$ cat src/rtl/pipeline_run_controller.sv
// Debug-flow sequencer for the MIPS pipeline: run/step control, HALT drain,
// and a byte-serial state dump (cycle count, PC, registers, data memory).
module pipeline_run_controller #(
    parameter int         NB_DATA      = 32,
    parameter int         NB_REG       = 5,
    parameter int         NB_ADDR      = 7,
    parameter int         N_MEM_WORDS  = 32,
    parameter int         DRAIN_CYCLES = 4,
    parameter logic [5:0] HALT_OPCODE  = 6'b111111
) (
    input  logic               clock_i,
    input  logic               reset_i,
    input  logic               program_loaded_i,
    input  logic [7:0]         cmd_i,
    input  logic               cmd_valid_i,
    input  logic [NB_DATA-1:0] instruction_fetch_i,
    input  logic [6:0]         pc_i,
    input  logic [NB_DATA-1:0] data_registers_debug_i,
    input  logic [NB_DATA-1:0] data_mem_debug_i,
    input  logic               tx_done_i,
    output logic               en_pipeline_o,
    output logic               pc_enable_o,
    output logic               select_debug_o,
    output logic [NB_REG-1:0]  addr_reg_debug_o,
    output logic [NB_ADDR-1:0] addr_mem_debug_o,
    output logic [7:0]         tx_data_o,
    output logic               tx_start_o,
    output logic               busy_o,
    output logic               halted_o,
    output logic [31:0]        cycle_count_o
);

    localparam int N_WORDS  = 34 + N_MEM_WORDS;
    localparam int NB_IDX   = $clog2(N_WORDS);
    localparam int NB_DRAIN = (DRAIN_CYCLES > 1) ? $clog2(DRAIN_CYCLES) : 1;

    localparam logic [7:0]          CMD_RUN    = 8'h63;
    localparam logic [7:0]          CMD_STEP   = 8'h73;
    localparam logic [NB_IDX-1:0]   IDX_PC     = NB_IDX'(1);
    localparam logic [NB_IDX-1:0]   IDX_REG0   = NB_IDX'(2);
    localparam logic [NB_IDX-1:0]   IDX_MEM0   = NB_IDX'(34);
    localparam logic [NB_IDX-1:0]   IDX_LAST   = NB_IDX'(N_WORDS - 1);
    localparam logic [NB_DRAIN-1:0] DRAIN_LAST = NB_DRAIN'(DRAIN_CYCLES - 1);

    typedef enum logic [3:0] {
        IDLE,
        RUN,
        STEP,
        DRAIN,
        DUMP_ADDR,
        DUMP_LATCH,
        DUMP_SEND,
        DUMP_WAIT,
        HALTED
    } state_t;

    state_t               state_q, state_d;
    logic [31:0]          cycle_count_q;
    logic [31:0]          shift_q;
    logic [31:0]          word_sel;
    logic [NB_IDX-1:0]    word_idx_q, word_idx_d;
    logic [1:0]           byte_cnt_q;
    logic [NB_DRAIN-1:0]  drain_cnt_q;
    logic                 halt_flag_q;
    logic [NB_REG-1:0]    addr_reg_q;
    logic [NB_ADDR-1:0]   addr_mem_q;
    logic                 halt_at_fetch;
    logic                 cmd_ok;
    logic                 byte_last;
    logic                 word_last;
    logic                 unused_fetch_bits;

    assign halt_at_fetch     = (instruction_fetch_i[NB_DATA-1 -: 6] == HALT_OPCODE);
    assign unused_fetch_bits = &{1'b0, instruction_fetch_i[NB_DATA-7:0]};
    assign cmd_ok            = cmd_valid_i && program_loaded_i;
    assign byte_last         = (byte_cnt_q == 2'd3);
    assign word_last         = (word_idx_q == IDX_LAST);

    // First word of a dump starts at index 0; later words follow the last one sent.
    assign word_idx_d = (state_q == DUMP_WAIT) ? word_idx_q + NB_IDX'(1) : '0;

    always_comb begin
        word_sel = 32'(data_mem_debug_i);
        if (word_idx_q == '0)
            word_sel = cycle_count_q;
        else if (word_idx_q == IDX_PC)
            word_sel = {25'b0, pc_i};
        else if (word_idx_q < IDX_MEM0)
            word_sel = 32'(data_registers_debug_i);
    end

    always_ff @(posedge clock_i) begin
        if (reset_i)
            state_q <= IDLE;
        else
            state_q <= state_d;
    end

    always_comb begin
        state_d        = state_q;
        en_pipeline_o  = 1'b0;
        pc_enable_o    = 1'b0;
        select_debug_o = 1'b0;
        tx_start_o     = 1'b0;
        case (state_q)
            IDLE: begin
                if (cmd_ok && cmd_i == CMD_RUN)
                    state_d = RUN;
                else if (cmd_ok && cmd_i == CMD_STEP)
                    state_d = STEP;
            end
            RUN: begin
                en_pipeline_o = 1'b1;
                if (halt_at_fetch)
                    state_d = DRAIN;
                else
                    pc_enable_o = 1'b1;
            end
            STEP: begin
                en_pipeline_o = 1'b1;
                if (halt_at_fetch) begin
                    state_d = DRAIN;
                end else begin
                    pc_enable_o = 1'b1;
                    state_d     = DUMP_ADDR;
                end
            end
            DRAIN: begin
                en_pipeline_o = 1'b1;
                if (drain_cnt_q == DRAIN_LAST)
                    state_d = DUMP_ADDR;
            end
            DUMP_ADDR: begin
                select_debug_o = 1'b1;
                state_d        = DUMP_LATCH;
            end
            DUMP_LATCH: begin
                select_debug_o = 1'b1;
                state_d        = DUMP_SEND;
            end
            DUMP_SEND: begin
                select_debug_o = 1'b1;
                tx_start_o     = 1'b1;
                state_d        = DUMP_WAIT;
            end
            DUMP_WAIT: begin
                // tx_done_i is only looked at here, so a pulse coincident with
                // tx_start_o can never complete a byte.
                select_debug_o = 1'b1;
                if (tx_done_i) begin
                    if (!byte_last)
                        state_d = DUMP_SEND;
                    else if (!word_last)
                        state_d = DUMP_ADDR;
                    else
                        state_d = halt_flag_q ? HALTED : IDLE;
                end
            end
            HALTED: state_d = HALTED;
            default: state_d = IDLE;
        endcase
    end

    always_ff @(posedge clock_i) begin
        if (reset_i) begin
            cycle_count_q <= '0;
            shift_q       <= '0;
            word_idx_q    <= '0;
            byte_cnt_q    <= '0;
            drain_cnt_q   <= '0;
            halt_flag_q   <= 1'b0;
            addr_reg_q    <= '0;
            addr_mem_q    <= '0;
        end else begin
            if (en_pipeline_o)
                cycle_count_q <= cycle_count_q + 32'd1;
            drain_cnt_q <= (state_q == DRAIN) ? drain_cnt_q + NB_DRAIN'(1) : '0;
            if (state_d == DRAIN)
                halt_flag_q <= 1'b1;
            // Addresses are set on entry to DUMP_ADDR and held through DUMP_LATCH,
            // giving the read ports a full settle cycle before capture.
            if (state_d == DUMP_ADDR) begin
                word_idx_q <= word_idx_d;
                if (word_idx_d >= IDX_REG0 && word_idx_d < IDX_MEM0)
                    addr_reg_q <= NB_REG'(word_idx_d - IDX_REG0);
                if (word_idx_d >= IDX_MEM0)
                    addr_mem_q <= NB_ADDR'(word_idx_d - IDX_MEM0);
            end
            if (state_q == DUMP_LATCH) begin
                shift_q    <= word_sel;
                byte_cnt_q <= '0;
            end
            if (state_q == DUMP_WAIT && tx_done_i) begin
                shift_q    <= {shift_q[23:0], 8'h00};
                byte_cnt_q <= byte_cnt_q + 2'd1;
            end
        end
    end

    assign tx_data_o        = shift_q[31:24];
    assign addr_reg_debug_o = addr_reg_q;
    assign addr_mem_debug_o = addr_mem_q;
    assign cycle_count_o    = cycle_count_q;
    assign busy_o           = (state_q != IDLE) && (state_q != HALTED);
    assign halted_o         = (state_q == HALTED);

endmodule

$ cat config.mk
export PLATFORM = ihp-sg13g2
export DESIGN_NAME = pipeline_run_controller
export DESIGN_NICKNAME = d
export VERILOG_FILES = /design/src/rtl/pipeline_run_controller.sv
export SDC_FILE = /design/constraint.sdc
export NUM_CORES = 1
export LEC_CHECK = 0
export BUFFER_PORTS_ARGS = -buffer_cell sg13g2_buf_4
export CAP_MARGIN = 20
export CORE_MARGIN = 20
export CORE_UTILIZATION = 45
export DETAILED_ROUTE_END_ITERATION = 8
export PLACE_DENSITY = 0.67
export RECOVER_POWER = 100
export SETUP_SLACK_MARGIN = 0.3
export SLEW_MARGIN = 15
export SYNTH_ARGS = -nofsm -noshare
export SYNTH_HDL_FRONTEND = slang
export SYNTH_SLANG_ARGS = --single-unit
$ cat constraint.sdc
create_clock -name clock_i -period 5 [get_ports clock_i]
set_clock_uncertainty 0.1 [all_clocks]
set_input_delay 0.5 -clock clock_i [delete_from_list [all_inputs] [get_ports clock_i]]
set_output_delay 0.5 -clock clock_i [all_outputs]
set_load 0.02 [all_outputs]
* Word-level counts from Yosys, hierarchy flattened
Cells that the tools add are included.
** Storage, ports and cells
- Register bits after elaboration :: 92
- Input bits :: 116
- Output and inout port bits :: 58
- Logic and storage cells :: 79
** Cells by class
- Add/sub/neg operators :: 6
- $lt $le $gt $ge :: 4
- Eq/ne operators :: 18
- Mux-type cells :: 23
- Bitwise gates (word level) :: 1
- Reduce and logical (&&, ||, !) cells :: 17
** Operators with widths (count)
- 2-to-1 mux 32 bit :: 5
- case mux 4 bit (9 select lines) :: 1
- adder 32 x 1 -> 32 bit (second input constant) :: 1
- 2-to-1 mux 4 bit :: 8
- equality test 4 x 3 -> 1 bit (second input constant) :: 5
- equality test 8 x 7 -> 1 bit (second input constant) :: 2
- less-than comparator 7 x 6 -> 1 bit (second input constant) :: 2
- equality test 4 x 2 -> 1 bit (second input constant) :: 3
- adder 7 x 1 -> 7 bit (second input constant) :: 1
- equality test 7 x 1 -> 1 bit (second input constant) :: 1
- equality test 7 bit (second input constant) :: 1
- greater-or-equal comparator 7 x 2 -> 1 bit (second input constant) :: 1
- greater-or-equal comparator 7 x 6 -> 1 bit (second input constant) :: 1
- logical NOT 7 bit :: 1
- 2-to-1 mux 7 bit :: 1
- subtractor 7 x 6 -> 7 bit (second input constant) :: 1
- equality test 6 bit (second input constant) :: 1
- logical AND 1 bit :: 6
- OR reduction 2 bit :: 3
- 2-to-1 mux 1 bit :: 5
- subtractor 5 x 2 -> 5 bit (second input constant) :: 1
- adder 2 x 1 -> 2 bit (second input constant) :: 2
- equality test 2 bit (second input constant) :: 2
- equality test 4 x 1 -> 1 bit (second input constant) :: 1
- other kinds (11) :: 13

* Longest topological paths before layout
- Depth in word-level cells :: 7
- Mapped depth :: 10
- Depth with buffers taken out :: 6

* Worst setup path before layout
Ideal clock, no wire load.
- Path type :: input port to flip-flop
- Start point :: in tx_done_i
- End point :: reg addr_mem_q[1] (netlist: addr_mem_debug_o[1])
- Setup time :: 0.122 ns
- Arrival :: 1.556 ns
- Required time :: 4.778 ns
- Slack :: 3.222 ns
- Cell stages on the path :: 7
- Path buffers :: 1
- Cells stage by stage :: nand3_1 or2_1 a22oi_1 nand3_1 buf_4 nor4_2 mux2_1
** Between the ends
- Cells in the longest elaborated chain, start to end :: 4
** RTL lines
- start: declaration :: line 20 : input logic tx_done_i,
- 2-to-1 mux 4 bit :: line 150 : if (tx_done_i) begin
- case mux 4 bit (9 select lines) :: line 105 : case (state_q)
- equality test 4 x 3 -> 1 bit :: line 182 : if (state_d == DUMP_ADDR) begin
- AND reduction 2 bit (no source line)
- end signal: assignment :: line 187 : addr_mem_q <= NB_ADDR'(word_idx_d - IDX_MEM0);
- end: declaration :: line 66 : logic [NB_ADDR-1:0] addr_mem_q;
No other way between the ends.
A chain may end at the register's enable or synchronous reset.

* Final worst setup path
- Start point :: reg state_q[3]
- End point :: reg cycle_count_q[28] (netlist: cycle_count_o[28])
** Between the ends
- Cells in the longest elaborated chain, start to end :: 3
- Elaborated cells on any way between the ends :: 5
- Classes of those cells :: eq/ne (3); mux (1); reduce/logical (1)
** RTL lines
- start: declaration :: line 57 : state_t state_q, state_d;
- start signal: assignment :: line 96 : state_q <= state_d;
- equality test 4 x 2 -> 1 bit or equality test 4 x 1 -> 1 bit (tied branches) :: line 105
- OR reduction 3 bit (no source line) *
- 2-to-1 mux 1 bit * :: line 105
- end signal: assignment :: line 176 : cycle_count_q <= cycle_count_q + 32'd1;
- end: declaration :: line 58 : logic [31:0] cycle_count_q;
Every way passes the cells marked *; elsewhere a longest branch is shown, timed or not.

==> flow_metrics.env <==
export IMPL_fmax_mhz=410
export IMPL_n_antenna_cell=0
export IMPL_groute_usage_overall=0.0823
export IMPL_path_clk_slew_ns=0.03
export IMPL_syn_area_per_cell_um2=15.7
export IMPL_clock_sinks=92
export IMPL_crit_arrival_ns=2.52
export IMPL_drtAntennaViolNets=0
export IMPL_h_tree_depth=4
export IMPL_core_area_um2=22200
export IMPL_relSlewSlack=0.657
export IMPL_syn_to_final_growth_pct=28.3
export IMPL_slew_violations=0
export IMPL_cts_buffer_depth=2
export IMPL_firstDrtPassIters=4
export IMPL_placementRows=39
export IMPL_worst_setup_path_end_kind="flip-flop"
export IMPL_leakagePower_nw=628
export IMPL_dieArea_um2=36600
export IMPL_critical_path_class="flip-flop to flip-flop"
export IMPL_finalHoldViolCount=0
export IMPL_violations="fanout limit"
export IMPL_rsz0062_at_grt="false"
export IMPL_max_cap_violations=0
export IMPL_dpl_hpwl_mm=18.4
export IMPL_timing_setup_tns_ns=0
export IMPL_clk_latency_ns=0.30
export IMPL_yosys_cell_types_count=33
export IMPL_vias=4929
export IMPL_fin_crit_sh=0.488
export IMPL_yosysTopAreaCellShare=0.438
export IMPL_via_per_inst=5.46
export IMPL_tap_cells=0
export IMPL_fin_cells=902
export IMPL_status="finished with violations"
export IMPL_die_height_um=191
export IMPL_drv_fanout=1
export IMPL_grt_max_degree=17
export IMPL_ys_seq_area_frac=0.438
export IMPL_setup_viol=0
export IMPL_root_buffer="buf_8"
export IMPL_io_pin_count=174
export IMPL_final_net_count=1016
export IMPL_synth_top_cell_by_area="dfrbpq_1"
export IMPL_cts_hold_repair_buffers=0
export IMPL_p_per_area_nw_per_um2=134
export IMPL_start_util=0.463
export IMPL_start_kind="flip-flop"
export IMPL_routed_wl_mm=22.2
export IMPL_grt_pass1_vias=5262
export IMPL_antenna_found_initial=0
export IMPL_cts_tree="done"
export IMPL_worstPathMaxFanout=7
export IMPL_synth_top_flop_cell="dfrbpq_1"
export IMPL_hp_class="flip-flop to flip-flop"
export IMPL_synth_area_leaders="dfrbpq_1 44%, mux2_1 13%, a21oi_1 5.2%"
export IMPL_placed_cells=881
export IMPL_peakVddDrop_v=0.00257
export IMPL_finalCriticalPeriod_ns=2.44
export IMPL_drive_gt1_frac=0.116
export IMPL_first_iter_violations=152
export IMPL_grt_overflow_total=0
export IMPL_cts_buffers=17
export IMPL_grt_pass1_wl_mm=34.7
export IMPL_postCtsSetupRepairBufs=0
export IMPL_die_w_um=191
export IMPL_cp_required_ns=5.08
export IMPL_synth_seq_cells=92
export IMPL_io_buffer_count=147
export IMPL_yosysWarnings=1
export IMPL_postSynthCellCount=656
export IMPL_avgRoutedWirePerCell_um=24.6
export IMPL_tightest_slew_ns=0.859
export IMPL_cts_resized=0
export IMPL_place_gp_congestion=0.580
export IMPL_syn_area_um2=10300
export IMPL_drc_errors=0
==> worst paths after layout <==
path / slack (ns) / cells past startpoint / start / to
worst max-delay path: 2.56 / 6 / state_q[3] / cycle_count_o[28]
worst min-delay path: 0.19 / 2 / addr_mem_debug_o[5] / addr_mem_debug_o[5]
worst max register to register: 2.56 / 6 / state_q[3] / cycle_count_o[28]
worst min register to register: 0.19 / 2 / addr_mem_debug_o[5] / addr_mem_debug_o[5]
==> cell type report <==
class	count	area, µm²
Fill cell	1232	9010
Clock inverter	4	21.8
Multi-Input combinational cell	471	5030
Tie cell	92	668
Inverter	29	158
Sequential cell	92	4510
Clock buffer	17	749
Timing Repair Buffer	197	2080
==> layer usage <==
metal,vias to the layer above,global-route usage,wire length (µm)
Metal2,2169,0.219,12600
Metal4,0,0,258
Metal5,-,0,0
Metal1,2705,-,-
Metal3,55,0.121,9310
==> stage by stage <==
step	instance area [µm²]	hold slack (ns)	setup WS [ns]	power, mW	util
after floorplan	11000	0.162	3.22	1.03	-
after global placement	12900	0.184	2.93	1.07	0.581
after detailed placement	12900	0.188	2.93	1.07	0.581
after CTS	13700	0.196	2.99	1.78	0.615
after global routing	13200	0.208	2.41	1.81	0.595
final	13200	0.194	2.56	1.77	0.595
==> Yosys cell counts, types with 10 or more instances <==
| cell | number |
|---|---|
| a21oi_1 | 59 |
| a22oi_1 | 27 |
| buf_1 | 51 |
| dfrbpq_1 | 92 |
| inv_1 | 29 |
| mux2_1 | 71 |
| nand2_1 | 52 |
| nand2b_1 | 26 |
| nand3_1 | 17 |
| nand4_1 | 10 |
| nor2_1 | 67 |
| nor2b_1 | 18 |
| nor3_1 | 34 |
| nor4_1 | 10 |
| o21ai_1 | 17 |
| xnor2_1 | 30 |
==> report_power, final <==
| part | total, mW | switching [mW] | internal, mW |
|---|---|---|---|
| registers | 0.996 | 0.0000433 | 0.996 |
| logic | 0.0669 | 0.0253 | 0.0414 |
| clock network | 0.707 | 0.226 | 0.481 |
| total | 1.77 | 0.251 | 1.52 |
==> sequential cells by signal (all words and copies together), names as in the netlist <==
signal	flops
addr_mem_debug_o	7
addr_reg_debug_o	5
byte_cnt_q	2
cycle_count_o	32
drain_cnt_q	2
halt_flag_q	1
shift_q	32
state_q	4
word_idx_q	7
==> kinds of logic after synthesis <==
group / synth area share
XOR/XNOR: 0.0479
AO/OA/AOI/OAI: 0.0968
AND/OR/NAND/NOR: 0.223
buffers and inverters: 0.0689
other: 0.000705
multiplexers: 0.125
flip-flops: 0.438
==> layout by cell type, fill, tap and decap left out <==
| cell | instances |
|---|---|
| o21ai_1 | 17 |
| buf_8 | 1 |
| buf_1 | 108 |
| a22oi_1 | 27 |
| inv_1 | 33 |
| buf_16 | 16 |
| nand2_1 | 52 |
| or3_1 | 2 |
| dfrbpq_1 | 92 |
| and3_1 | 3 |
| nor2_1 | 68 |
| nor2b_1 | 18 |
| nand3_1 | 17 |
| xnor2_1 | 30 |
| nand3b_1 | 4 |
| or2_1 | 5 |
| nor4_1 | 12 |
| nand4_1 | 10 |
| nand2b_1 | 26 |
| or4_1 | 2 |
| xor2_1 | 4 |
| nor3_1 | 35 |
| mux2_1 | 71 |
| dlygate4sd2_1 | 1 |
| tiehi | 92 |
| and2_1 | 5 |
| a21oi_1 | 60 |
| buf_4 | 88 |
| and4_1 | 3 |
==> critical path, stage by stage (launching register included) <==
cell and delay, ns:
dfrbpq_1 0.22, or2_1 0.18, nor4_1 0.62, nand4_1 0.48
nor3_1 0.39, nand3_1 0.17, mux2_1 0.16
No activity file was read; power rests on OpenSTA's default activity.
